`config.mk`:
```
export PLATFORM = ihp-sg13g2
export DESIGN_NAME = shapool_job_ctrl
export DESIGN_NICKNAME = d
export VERILOG_FILES = /design/src/rtl/shapool_pkg.sv /design/src/rtl/shapool_result_tx.sv /design/src/rtl/shapool_job_ctrl.sv
export SDC_FILE = /design/constraint.sdc
export NUM_CORES = 1
export LEC_CHECK = 0
export ABC_AREA = 1
export BUFFER_PORTS_ARGS = -buffer_cell sg13g2_buf_1
export CAP_MARGIN = 25
export CELL_PAD_IN_SITES_DETAIL_PLACEMENT = 1
export CELL_PAD_IN_SITES_GLOBAL_PLACEMENT = 2
export CORE_UTILIZATION = 35
export DETAILED_ROUTE_END_ITERATION = 8
export HOLD_SLACK_MARGIN = 0.05
export PLACE_DENSITY = 0.75
export SLEW_MARGIN = 40
export SYNTH_ARGS = -nofsm -noshare
export SYNTH_HDL_FRONTEND = slang
export SYNTH_SLANG_ARGS = --single-unit
```
`constraint.sdc`:
```
create_clock -name clk -period 1.8 [get_ports clk]
set_input_delay 0.09 -clock clk [delete_from_list [all_inputs] [get_ports clk]]
set_output_delay 0.09 -clock clk [all_outputs]
set_load 0.03 [all_outputs]
```
`src/rtl/shapool_pkg.sv`:
```
// Shared constants for the shapool host-side job controller.
package shapool_pkg;

    localparam int unsigned JOB_BYTES    = 45;
    localparam int unsigned RESULT_BYTES = 5;
    localparam int unsigned JOB_BITS     = JOB_BYTES * 8;
    localparam int unsigned RESULT_BITS  = RESULT_BYTES * 8;

    // Controller FSM encodings
    localparam logic [1:0] ST_LOAD = 2'd0;
    localparam logic [1:0] ST_RUN  = 2'd1;
    localparam logic [1:0] ST_SEND = 2'd2;

    // Result reported when the nonce space is exhausted without a hit
    localparam logic [7:0]  EXHAUST_FLAGS = 8'h00;
    localparam logic [31:0] EXHAUST_NONCE = 32'hFFFF_FFFF;

endpackage

```
`src/rtl/shapool_result_tx.sv`:
```
// Result serialiser: loads a 40-bit frame and emits it MSB byte first over a
// valid/ready byte link, pulsing done on the transfer of the last byte.
module shapool_result_tx
    import shapool_pkg::*;
(
    input  logic                   clk,
    input  logic                   reset_n,
    input  logic                   load,
    input  logic [RESULT_BITS-1:0] frame,
    output logic [7:0]             tx_data,
    output logic                   tx_valid,
    input  logic                   tx_ready,
    output logic                   done
);

    logic [RESULT_BITS-1:0] shift_q;
    logic [2:0]             cnt_q;
    logic                   valid_q;
    logic                   tx_fire;

    assign tx_fire  = valid_q & tx_ready;
    assign done     = tx_fire && (cnt_q == 3'(RESULT_BYTES - 1));
    assign tx_data  = shift_q[RESULT_BITS-1 -: 8];
    assign tx_valid = valid_q;

    // Load the frame, then shift one byte out per accepted transfer
    always_ff @(posedge clk or negedge reset_n) begin
        if (!reset_n) begin
            shift_q <= '0;
            cnt_q   <= '0;
            valid_q <= 1'b0;
        end else if (load) begin
            shift_q <= frame;
            cnt_q   <= '0;
            valid_q <= 1'b1;
        end else if (tx_fire) begin
            shift_q <= {shift_q[RESULT_BITS-9:0], 8'h00};
            if (done) begin
                valid_q <= 1'b0;
            end else begin
                cnt_q <= cnt_q + 3'd1;
            end
        end
    end

endmodule

```
`src/rtl/shapool_job_ctrl.sv`:
```
// Host-side job/result controller for shapool: loads a 45-byte job, runs the
// core, captures the first success and returns a 5-byte result frame.
// Optional: define SHAPOOL_CTRL_EXHAUST_EN to report nonce-space exhaustion.
module shapool_job_ctrl
    import shapool_pkg::*;
#(
    parameter int unsigned POOL_SIZE_LOG2 = 1,
    parameter int unsigned NONCE_ADJ      = 2
) (
    input  logic         clk,
    input  logic         reset_n,
    input  logic [7:0]   rx_data,
    input  logic         rx_valid,
    output logic         rx_ready,
    output logic [7:0]   tx_data,
    output logic         tx_valid,
    input  logic         tx_ready,
    output logic         core_reset_n,
    output logic [255:0] sha_state,
    output logic [95:0]  message_head,
    output logic [7:0]   nonce_start_MSB,
    input  logic         core_success,
    input  logic [31:0]  core_nonce,
    input  logic [7:0]   core_match_flags,
    output logic         busy
);

    localparam logic [31:0] NonceAdj = 32'(NONCE_ADJ);

    if (POOL_SIZE_LOG2 < 1 || POOL_SIZE_LOG2 > 31) begin : g_bad_pool_size
        $error("POOL_SIZE_LOG2 must be in 1..31");
    end

    logic [1:0]             state_q;
    logic [5:0]             byte_cnt_q;
    logic                   rx_ready_q;
    logic                   core_reset_n_q;
    logic                   busy_q;
    logic                   first_run_q;
    logic [JOB_BITS-1:0]    job_q;
    logic                   rx_fire;
    logic                   res_load;
    logic [RESULT_BITS-1:0] res_frame;
    logic                   tx_done;

    assign rx_fire = rx_valid & rx_ready_q;

`ifdef SHAPOOL_CTRL_EXHAUST_EN
    logic seen_nz_q;
    logic nonce_low_zero;

    assign nonce_low_zero = (core_nonce[31-POOL_SIZE_LOG2:0] == '0);

    // Remember that the core's lower nonce has left zero during this run
    always_ff @(posedge clk or negedge reset_n) begin
        if (!reset_n) begin
            seen_nz_q <= 1'b0;
        end else if (state_q != ST_RUN) begin
            seen_nz_q <= 1'b0;
        end else if (!first_run_q && !nonce_low_zero) begin
            seen_nz_q <= 1'b1;
        end
    end
`endif

    // Decide when RUN ends and what result frame to hand to the serialiser
    always_comb begin
        res_load  = 1'b0;
        res_frame = {core_match_flags, core_nonce - NonceAdj};
        // First RUN cycle is skipped: the core is still leaving reset
        if (state_q == ST_RUN && !first_run_q) begin
            if (core_success) begin
                res_load = 1'b1;
`ifdef SHAPOOL_CTRL_EXHAUST_EN
            end else if (seen_nz_q && nonce_low_zero) begin
                res_load  = 1'b1;
                res_frame = {EXHAUST_FLAGS, EXHAUST_NONCE};
`endif
            end
        end
    end

    // Controller FSM, byte counter and job shift register
    always_ff @(posedge clk or negedge reset_n) begin
        if (!reset_n) begin
            state_q        <= ST_LOAD;
            byte_cnt_q     <= '0;
            rx_ready_q     <= 1'b0;
            core_reset_n_q <= 1'b0;
            busy_q         <= 1'b0;
            first_run_q    <= 1'b0;
            job_q          <= '0;
        end else begin
            case (state_q)
                ST_LOAD: begin
                    rx_ready_q <= 1'b1;
                    if (rx_fire) begin
                        job_q <= {job_q[JOB_BITS-9:0], rx_data};
                        if (byte_cnt_q == 6'(JOB_BYTES - 1)) begin
                            byte_cnt_q     <= '0;
                            rx_ready_q     <= 1'b0;
                            core_reset_n_q <= 1'b1;
                            busy_q         <= 1'b1;
                            first_run_q    <= 1'b1;
                            state_q        <= ST_RUN;
                        end else begin
                            byte_cnt_q <= byte_cnt_q + 6'd1;
                        end
                    end
                end
                ST_RUN: begin
                    first_run_q <= 1'b0;
                    if (res_load) begin
                        core_reset_n_q <= 1'b0;
                        state_q        <= ST_SEND;
                    end
                end
                ST_SEND: begin
                    if (tx_done) begin
                        busy_q     <= 1'b0;
                        byte_cnt_q <= '0;
                        rx_ready_q <= 1'b1;
                        state_q    <= ST_LOAD;
                    end
                end
                default: begin
                    state_q <= ST_LOAD;
                end
            endcase
        end
    end

    shapool_result_tx u_result_tx (
        .clk      (clk),
        .reset_n  (reset_n),
        .load     (res_load),
        .frame    (res_frame),
        .tx_data  (tx_data),
        .tx_valid (tx_valid),
        .tx_ready (tx_ready),
        .done     (tx_done)
    );

    assign rx_ready        = rx_ready_q;
    assign core_reset_n    = core_reset_n_q;
    assign busy            = busy_q;
    assign sha_state       = job_q[JOB_BITS-1 -: 256];
    assign message_head    = job_q[103:8];
    assign nonce_start_MSB = job_q[7:0];

endmodule

```
==> impl_metrics.toml, run 1 <==
[outcome]
status = "finished, final reports clean"

[floorplan]
die_x_um = 328
initial_core_util_pct = 35.3
ios = 425
fp.coreArea_um2 = 85200
std_cell_rows = 77
die_h_um = 328
tapCellCount = 0
floorplan.die_area_um2 = 108000

[critical_path]
start_kind = "flip-flop"
crit_arrival_ns = 1.78
setup.worst_path.end_class = "flip-flop"
path_cells = "inv_1 > nand2_1 > nor3_1 > nand3_1 > nand2b_1 > a21oi_1 > nor2b_1 > buf_4 > buf_2 > buf_4 > nor2_1 > nand3b_1 > o21ai_1"
slowest_stage = "dfrbpq_1"
cp.required_ns = 1.95
crit_path_frequent_cell = "buf_4"
crit_fanout = 8
r2r_start = "byte_cnt_q[0]$_DFFE_PN0P_"
worstSetupPathType = "reg -> reg"
cp_top_family = "simple AND/OR/NAND/NOR gates"
crit_buf_inv = 4
reg2reg_to = "u_result_tx.shift_q[17]$_DFFE_PN0P_"
worst_r2r_path_depth = 13
max_stage_delay_ns = 0.17
r2r_setup_slack_ns = 0.17

[min_path]
whs_path_depth = 5
hold_class = "in -> reg"
min_from = "core_nonce[31]"
min_to = "u_result_tx.shift_q[31]$_DFFE_PN0P_"

[sta]
worst_pin_slew_ns = 0.446
drv_fanout = 0
rsz0062_at_grt = "no"
relSlewSlack_pct = 82.2
hold_violations = 0
setup_viol = 0
finalClockSkew_ns = 0.00666
setup_ws_ns = 0.175
period_needed_ns = 1.63
drv_slew = 0
max_freq_mhz = 615
min_period_over_period_pct = 90.3

[placed_design]
placedCellCount = 1742
port-buffer-count = 424
dpl.hpwl_um = 56700
dp_slack_ns = -0.104
place_congestion = 0.587

[pwr]
pwr_density_cell_nw_per_um2 = 816
leakagePower_nw = 3090
peakVddDrop_uv = 9810

[job]
cap_violations = 0

[global_routing]
grt_pass1_wl_um = 103000
grt-ovfl-total = 0
grt_max_degree = 9
grt_use_total_pct = 8.35
antenna_found_initial = 0
grt_pass1_vias = 12600

[synthesis]
yosysWarnings = 1
ys_types = 27
synth_area_per_cell_um2 = 25.4
yosysSeqAreaShare_pct = 67.8
synthCells = 1186
syn-cell-area_um2 = 30100
syn_nets = 1239
yosys_register_bits = 416

[cells_and_area]
final_nets = 1882
layout-drive-gt1-share_pct = 6.17
finalNonFillerCells = 1831
synthToLayoutAreaGrowth_pct = 25.1
antenna_cells = 0

[routing]
via_per_inst = 6.06
routed_wl_um = 70100
drt-metal2-wl_um = 36000
drtIter0Drc = 472
wl_metal4_um = 396
drtAntennaViolNets = 0
drc = 0
dr.pass1.iters = 4
vias = 11100
metal3_length_um = 33700
drt-wirelength-per-cell_um = 38.3

[clocking]
cts_buffers = 61
cts_buffer_depth = 3
clock_latency_ns = 0.28
cts.sinks = 416
clockRootBuffer = "buf_16"
cts_tree = "done"
cts_max_level = 3
clk_pin_slew_ns = 0.03
==> state kept, by name, indices dropped and copies added, names as in the netlist <==
| signal | flops |
|---|---|
| u_result_tx.shift_q | 40 |
| state_q | 2 |
| byte_cnt_q | 6 |
| u_result_tx.tx_valid | 1 |
| u_result_tx.cnt_q | 3 |
| core_reset_n | 1 |
| first_run_q | 1 |
| busy | 1 |
| rx_ready | 1 |
| job_q | 360 |
==> cell families after synthesis <==
group           Yosys count  share of synthesized area [%]
flops                   416                           67.8
buf+inv                 136                           2.91
xor+xnor                 11                          0.531
mux                     342                           20.6
simple gates            174                           4.81
compound gates          107                           3.36
==> power by group <==
| group | switching, mW | total [mW] | internal, mW |
|---|---|---|---|
| registers | 1.16 | 16.3 | 15.2 |
| clock network | 2.70 | 7.95 | 5.24 |
| logic | 3.69 | 6.43 | 2.74 |
| total | 7.55 | 30.7 | 23.2 |
==> area by class of cell <==
cell class,count,area [µm²]
Multi-Input combinational cell,634,8820
Timing Repair Buffer,646,5090
Sequential cell,416,20400
Inverter,70,385
Clock buffer,65,2950
Fill cell,5344,47600
==> layer usage <==
layer | global-route usage (%) | share of wire, %
Metal4 | 0 | 0.57
Metal5 | 0 | 0
Metal3 | 14.4 | 48
Metal2 | 19.4 | 51
==> stage by stage <==
step	hold slack [ns]	power, mW	util, %	area [µm²]	setup TNS, ns
2_1_floorplan	0.171	20.4	-	30100	-0.628
3_3_place_gp	0.280	22.8	40.2	34300	-0.0563
3_5_place_dp	0.282	22.9	40.2	34300	-0.350
4_1_cts	0.0502	30.9	44.1	37600	0
5_1_grt	0.0566	31.8	44.2	37600	0
6_report	0.102	30.7	44.2	37600	0
==> tightest hold or removal path, cell delays in order <==
cell,delay [ns]
buf_1,0.06
nand2_1,0.04
nand3_1,0.07
nand2_1,0.05
nand2_2,0.04
==> cell usage after synthesis (all sizes together) <==
master,instances,area (µm²)
dfrbpq,416,20400
and2,2,18.1
nor2b,5,45.4
nor4,2,21.8
a21o,5,63.5
mux2,342,6210
nand4,2,21.8
o21ai,53,481
xor2,2,29.0
nand3,29,263
a221oi,1,14.5
buf,66,490
a21oi,39,354
nor3,17,183
nand2,76,566
nand2b,7,63.5
inv,70,385
xnor2,9,131
a22oi,9,97.6
nand3b,1,12.7
nor2,33,250
==> cell usage in the layout, fill, tap and decap left out, types with 5 or more instances in the layout <==
master and count:
dfrbpq_1 416, a21o_1 5, buf_16 66, a22oi_1 9
nand2b_1 7, nor3_1 13, nand3_1 29, o21ai_1 53
nand2_1 72, a21oi_1 39, dlygate4sd3_1 23, buf_4 7
mux2_1 342, buf_1 588, nor2b_1 5, nor2_1 30
buf_2 23, xnor2_1 9, inv_1 68
==> worst max-delay path by stage <==
stage | from | endpoint | slack, ns | cells after the start
5_1_grt | byte_cnt_q[0]$_DFFE_PN0P_ | u_result_tx.shift_q[15]$_DFFE_PN0P_ | 0.007 | 14
6_report | byte_cnt_q[0]$_DFFE_PN0P_ | u_result_tx.shift_q[17]$_DFFE_PN0P_ | 0.17 | 13
4_1_cts | byte_cnt_q[0]$_DFFE_PN0P_ | u_result_tx.shift_q[34]$_DFFE_PN0P_ | 0.12 | 13
2_1_floorplan | core_nonce[2] | u_result_tx.shift_q[30]$_DFFE_PN0P_ | -0.11 | 15
3_5_place_dp | core_nonce[2] | u_result_tx.shift_q[30]$_DFFE_PN0P_ | -0.10 | 17
3_3_place_gp | core_nonce[2] | u_result_tx.shift_q[30]$_DFFE_PN0P_ | -0.03 | 17
==> repair_timing <==
item | 4_1_cts | 5_1_grt
hold buffers | 23 | 0
setup buffers | 0 | 1
setup endpoints to repair | 0 | 20
resized for setup | 0 | 5
endpoints found under the hold margin | 23 | 0
Note: power is estimated with default switching activity, not from simulation.
==> run 2: changes to the inputs <==
--- a/config.mk
+++ b/config.mk
@@ -14,6 +14,7 @@
 export DETAILED_ROUTE_END_ITERATION = 8
 export HOLD_SLACK_MARGIN = 0.05
 export PLACE_DENSITY = 0.75
+export REMOVE_ABC_BUFFERS = 1
 export SLEW_MARGIN = 40
 export SYNTH_ARGS = -nofsm -noshare
 export SYNTH_HDL_FRONTEND = slang
==> run 2 against run 1 <==
  * Largest power group unchanged
  * Core utilization decreased by 0.057 points
  * Combinational power decreased by 1%
  * Final area decreased by 0.13%
==> impl_metrics.toml, run 2 (same netlist as run 1, synthesis figures left out) <==
[outcome]
status = "finished, final reports clean"

[cells_and_area]
layout-drive-gt1-share_pct = 5.65
final_cell_mix = "590 x buf_1, 416 x dfrbpq_1, 342 x mux2_1, 72 x nand2_1, 67 x inv_1"
synthToLayoutAreaGrowth_pct = 24.9
antenna_cells = 0
largest_reg_flops = 360
final_nets = 1875
top_regs = "job_q (360), u_result_tx.shift_q (40), byte_cnt_q (6)"
regMostFlops = "job_q"
final_common_cell = "buf_1"

[sta]
hold_violations = 0
drv_fanout = 0
worst_pin_slew_ns = 0.269
finalClockSkew_ns = 0.00919
drv_slew = 0
hold_ws_ns = 0.0925
rsz0062_at_grt = "no"
period_needed_ns = 1.58
min_period_over_period_pct = 87.8
setup_ws_ns = 0.220
relSlewSlack_pct = 89.3
max_freq_mhz = 633
setup_viol = 0

[clocking]
clock_latency_ns = 0.29
clockRootBuffer = "buf_16"
clk_pin_slew_ns = 0.03
cts.sinks = 416
cts_buffers = 61
cts_tree = "done"
cts_buffer_depth = 3
cts_max_level = 3

[critical_path]
worstSetupPathType = "reg -> reg"
crit_arrival_ns = 1.74
worst_r2r_path_depth = 12
r2r_setup_slack_ns = 0.22
reg2reg_to = "u_result_tx.shift_q[37]$_DFFE_PN0P_"
start_kind = "flip-flop"
crit_fanout = 8
cp.required_ns = 1.96
r2r_start = "byte_cnt_q[0]$_DFFE_PN0P_"
setup.worst_path.end_class = "flip-flop"

[global_routing]
gr-usage-metal2_pct = 18.1
grt-ovfl-total = 0
antenna_found_initial = 0
use_metal4_pct = 0
grt_pass1_vias = 12500
grt_pass1_wl_um = 98000
use_metal3_pct = 13.6
grt_use_total_pct = 7.83
grt_max_degree = 9
busiest_layer = "Metal2"

[routing]
drtAntennaViolNets = 0
vias = 11000
routed_wl_um = 66000
drt-wirelength-per-cell_um = 36.2
drtIter0Drc = 392
drc = 0
via_per_inst = 6.03
dr.pass1.iters = 4

[floorplan]
die_x_um = 328
ios = 425
tapCellCount = 0
std_cell_rows = 77
fp.coreArea_um2 = 85200
floorplan.die_area_um2 = 108000
initial_core_util_pct = 35.3
die_h_um = 328

[pwr]
p_switching_mw = 7.22
power.internal_mw = 23.2
p_total_mw = 30.4
peakVddDrop_uv = 12700
pwr_density_cell_nw_per_um2 = 809
pwr-share-seq_pct = 52.9
pwr-share-clk_pct = 26.2
swShare_pct = 23.8
leakagePower_nw = 3100
power_frac_comb_pct = 20.9

[placed_design]
dpl.hpwl_um = 52800
port-buffer-count = 424
place_congestion = 0.580
dp_slack_ns = -0.0258

[min_path]
min_to = "u_result_tx.shift_q[23]$_DFFE_PN0P_"
hold_class = "in -> reg"
whs_path_depth = 3
min_from = "core_nonce[22]"

[job]
cap_violations = 0
[run 2: changes by cell type in the layout (fill, tap and decap cells not counted), sizes merged]
cell,delta
buf,-10
dlygate4sd3,+3
[run 2: power groups by stage]
stage	clock (mW)	combinational, mW	sequential (mW)
after global placement	0	6.31	16.2
after CTS	8.04	6.45	16.1
after floorplan	0	3.45	17.1
after global routing	8.38	6.81	16.3
final	7.96	6.35	16.1
after detailed placement	0	6.41	16.2
[run 2: per-layer routing]
metal	share of wire, %	wire length [µm]
Metal3	49	32100
Metal5	0	0
Metal4	0.68	449
Metal2	51	33500
[run 2: how the worst max path moves through the flow]
stage | start | to | slack (ns)
floorplan | rx_ready$_DFFE_PN0P_ | u_result_tx.shift_q[17]$_DFFE_PN0P_ | -8.45
detailed placement | core_nonce[2] | u_result_tx.shift_q[30]$_DFFE_PN0P_ | -0.03
global placement | core_nonce[2] | u_result_tx.shift_q[30]$_DFFE_PN0P_ | -0.03
finish | byte_cnt_q[0]$_DFFE_PN0P_ | u_result_tx.shift_q[37]$_DFFE_PN0P_ | 0.22
global route | rx_ready$_DFFE_PN0P_ | job_q[43]$_DFFE_PN0P_ | 0.03
CTS | byte_cnt_q[0]$_DFFE_PN0P_ | u_result_tx.shift_q[8]$_DFFE_PN0P_ | 0.0008
[run 2: per-stage QoR]
step	utilization [%]	cell area (µm²)	instances	setup TNS (ns)
after CTS	44.1	37600	1824	0
after global placement	40.1	34200	1733	-0.0520
after detailed placement	40.1	34200	1733	-0.0465
after global routing	44.1	37600	1824	0
final	44.1	37600	1824	0
after floorplan	-	29600	1120	-2998.50
[run 2: layout make-up]
type                    instances  area, µm²
fillers                      5356      47600
clock buffers                  65       2950
multi-input cells             634       8830
flip-flops and latches        416      20400
inverters                      70        386
repair buffers                639       5040
[run 2: critical path, stage by stage (launching register included)]
cell	delay (ns)
dfrbpq_1	0.17
inv_1	0.06
nand2_1	0.08
nor3_1	0.09
nand3_1	0.10
nand2b_1	0.13
a21oi_1	0.12
nor2b_2	0.20
buf_4	0.17
buf_2	0.13
buf_1	0.09
a21oi_1	0.07
o21ai_1	0.04
[run 2: what timing repair did]
action	4_1_cts	5_1_grt
endpoints found under the setup margin	0	37
setup buffers	0	0
hold buffers	26	0
gates resized for setup	0	2
endpoints found under the hold margin	26	0
==> run 3: changes to the inputs <==
--- a/config.mk
+++ b/config.mk
@@ -5,7 +5,6 @@
 export SDC_FILE = /design/constraint.sdc
 export NUM_CORES = 1
 export LEC_CHECK = 0
-export ABC_AREA = 1
 export BUFFER_PORTS_ARGS = -buffer_cell sg13g2_buf_1
 export CAP_MARGIN = 25
 export CELL_PAD_IN_SITES_DETAIL_PLACEMENT = 1
@@ -13,7 +12,7 @@
 export CORE_UTILIZATION = 35
 export DETAILED_ROUTE_END_ITERATION = 8
 export HOLD_SLACK_MARGIN = 0.05
-export PLACE_DENSITY = 0.75
+export PLACE_DENSITY = 0.74
 export REMOVE_ABC_BUFFERS = 1
 export SLEW_MARGIN = 40
 export SYNTH_ARGS = -nofsm -noshare
==> run 3 against run 2 <==
  * Synthesized cell count fell by 4.6%
  * Sequential power rose by 6%
  * Global-route usage fell by 0.098 points
  * Combinational power rose by 5.5%
  * Non-clock buffer count fell by 2
  * Critical path type unchanged
==> impl_metrics.toml, run 3 <==
[synthesis]
synthCells = 1132
yosys_register_bits = 416
synth_simple_gate_area_share_pct = 4.42
yosysWarnings = 1
yosysTopAreaCell = "dfrbpq_1"
synth-compound-area-share_pct = 2.99
synthTopCellsByArea = "dfrbpq_1 67%, mux2_1 22%, buf_1 1.7%"
syn-cell-area_um2 = 30300
synth_ff_type = "dfrbpq_1"
synth_mux_area_share_pct = 22.4
netlist.area_leader.share_pct = 67.2
ys_top_cells_by_count = "416 x dfrbpq_1, 374 x mux2_1, 69 x buf_1"
synth_area_per_cell_um2 = 26.8
ys_types = 34
yosysMostFrequentCell = "dfrbpq_1"
synth_xor_area_share_pct = 0.862
synth_comb_area_leader = "multiplexers"
yosysSeqAreaShare_pct = 67.2

[routing]
drt-wirelength-per-cell_um = 37.4
drc = 0
vias = 10800
dr.pass1.iters = 6
routed_wl_um = 65800
via_per_inst = 6.12
drtAntennaViolNets = 0
drtIter0Drc = 339

[sta]
worst_pin_slew_ns = 0.487
period_needed_ns = 1.65
finalClockSkew_ns = 0.00774
min_period_over_period_pct = 91.7
drv_slew = 0
setup_viol = 0
drv_fanout = 0
hold_violations = 0
max_freq_mhz = 606
rsz0062_at_grt = "no"
relSlewSlack_pct = 80.6

[critical_path]
cp.required_ns = 1.96
worstSetupPathType = "reg -> reg"
start_kind = "flip-flop"
crit_arrival_ns = 1.81
crit_fanout = 8
worstSetupStartpoint = "state_q[1]$_DFFE_PN0P_"
worst_r2r_path_depth = 8
reg2reg_to = "job_q[17]$_DFFE_PN0P_"
crit_path_end = "job_q[17]$_DFFE_PN0P_"
r2r_start = "state_q[1]$_DFFE_PN0P_"
r2r_setup_slack_ns = 0.15
setup.worst_path.end_class = "flip-flop"

[clocking]
clock_latency_ns = 0.28
cts.sinks = 416
clk_pin_slew_ns = 0.03
cts_setup_buffers = 0
clockRootBuffer = "buf_16"
cts_max_level = 3
cts_tree = "done"
cts_buffer_depth = 3
cts_buffers = 61

[global_routing]
antenna_found_initial = 0
grt-ovfl-total = 0
grt_max_degree = 9
grt_use_total_pct = 7.73
grt_pass1_vias = 12100
grt_pass1_wl_um = 96900

[cells_and_area]
final_nets = 1811
final_cell_mix = "573 x buf_1, 416 x dfrbpq_1, 374 x mux2_1, 65 x buf_16, 48 x o21ai_1"
n_fill_cell = 5287
largest_reg_flops = 360
antenna_cells = 0
synthToLayoutAreaGrowth_pct = 24.6
top_regs = "job_q (360), u_result_tx.shift_q (40), byte_cnt_q (6)"
layout-drive-gt1-share_pct = 5.85
finalNonFillerCells = 1760
regMostFlops = "job_q"
final_common_cell = "buf_1"

[pwr]
pwr-share-seq_pct = 53.7
swShare_pct = 24.9
peakVddDrop_uv = 8140
pwr_density_cell_nw_per_um2 = 836
p_switching_mw = 7.85
power_frac_comb_pct = 21.2
p_total_mw = 31.6
pwr-share-clk_pct = 25.1
power.internal_mw = 23.7
leakagePower_nw = 3120

[placed_design]
port-buffer-count = 424
dpl.hpwl_um = 52400
placedCellCount = 1662
place_congestion = 0.592

[floorplan]
tapCellCount = 0
fp.coreArea_um2 = 85500
std_cell_rows = 77
ios = 425
die_h_um = 329
initial_core_util_pct = 35.4
floorplan.die_area_um2 = 108000
die_x_um = 329

[outcome]
status = "finished, final reports clean"

[job]
cap_violations = 0

[min_path]
whs_path_depth = 3
hold_class = "in -> reg"
## run 3: changes by cell type after synthesis, sizes merged, moves of 6 or more
cell / previous run / this run
inv: 70 / 9
nand2: 76 / 37
mux2: 342 / 374
and2: 2 / 24
nand3: 29 / 11
nor2: 33 / 19
buf: 66 / 74
a21oi: 39 / 33
or2: 0 / 6
## run 3: worst min-delay path by stage
stage	from	endpoint	slack (ns)
floorplan	core_nonce[1]	u_result_tx.shift_q[1]$_DFFE_PN0P_	0.17
global placement	core_match_flags[1]	u_result_tx.shift_q[33]$_DFFE_PN0P_	0.25
detailed placement	core_match_flags[6]	u_result_tx.shift_q[38]$_DFFE_PN0P_	0.25
CTS	core_nonce[20]	u_result_tx.shift_q[20]$_DFFE_PN0P_	0.06
global route	core_nonce[18]	u_result_tx.shift_q[18]$_DFFE_PN0P_	0.08
finish	core_nonce[10]	u_result_tx.shift_q[10]$_DFFE_PN0P_	0.1
## run 3: power groups by stage
stage / Sequential, mW / Clock [mW] / Combinational (mW)
2_1_floorplan: 17.4 / 0 / 3.56
3_3_place_gp: 17.0 / 0 / 6.66
3_5_place_dp: 17.1 / 0 / 6.72
4_1_cts: 17.0 / 8.05 / 6.78
5_1_grt: 17.2 / 8.38 / 7.12
6_report: 17.0 / 7.93 / 6.70
## run 3: layout make-up
type                    instances  area, µm²  share of cell area, %
repair buffers                637       5090                   13.5
clock buffers                  65       2950                   7.81
multi-input cells             633       9300                   24.6
inverters                       9       49.0                  0.130
flip-flops and latches        416      20400                   54.0
## run 3: worst max-delay path, cell delays in order, from the launching register on
cell,delay [ns]
dfrbpq_1,0.20
nand3b_1,0.16
nor2_1,0.15
buf_2,0.21
buf_2,0.16
buf_2,0.09
buf_1,0.18
buf_2,0.21
mux2_1,0.19
## run 3: what timing repair did
action | in CTS | in global routing
resized for setup | 0 | 1
hold buffers | 33 | 0
endpoints found under the setup margin | 0 | 8
hold endpoints to repair | 33 | 0
## run 3: kinds of logic (layout without fill, tap and decap cells)
logic type,Yosys count,after routing
and+or+nand+nor,146,146
DFF,416,416
AOI/OAI and AO/OA,95,95
muxes,374,374
buffers and inverters,83,711
xor gates and xnor gates,18,18
## run 3: metal layers
| layer | up-vias | wire, µm | track usage (%) |
|---|---|---|---|
| Metal5 | - | 0 | 0 |
| Metal4 | 0 | 447 | 0 |
| Metal3 | 54 | 31800 | 13.4 |
| Metal2 | 5107 | 33600 | 17.8 |
| Metal1 | 5607 | - | - |
## run 3: metrics by stage
step	setup WS, ns	utilization (%)	instance area, µm²	hold WS [ns]	setup TNS [ns]
2_1_floorplan	-11.49	-	29700	0.171	-3972.71
3_3_place_gp	0.249	40.0	34200	0.248	0
3_5_place_dp	0.0425	40.1	34300	0.253	0
4_1_cts	0.0277	44.2	37800	0.0573	0
5_1_grt	0.0154	44.2	37800	0.0770	0
6_report	0.149	44.2	37800	0.0982	0
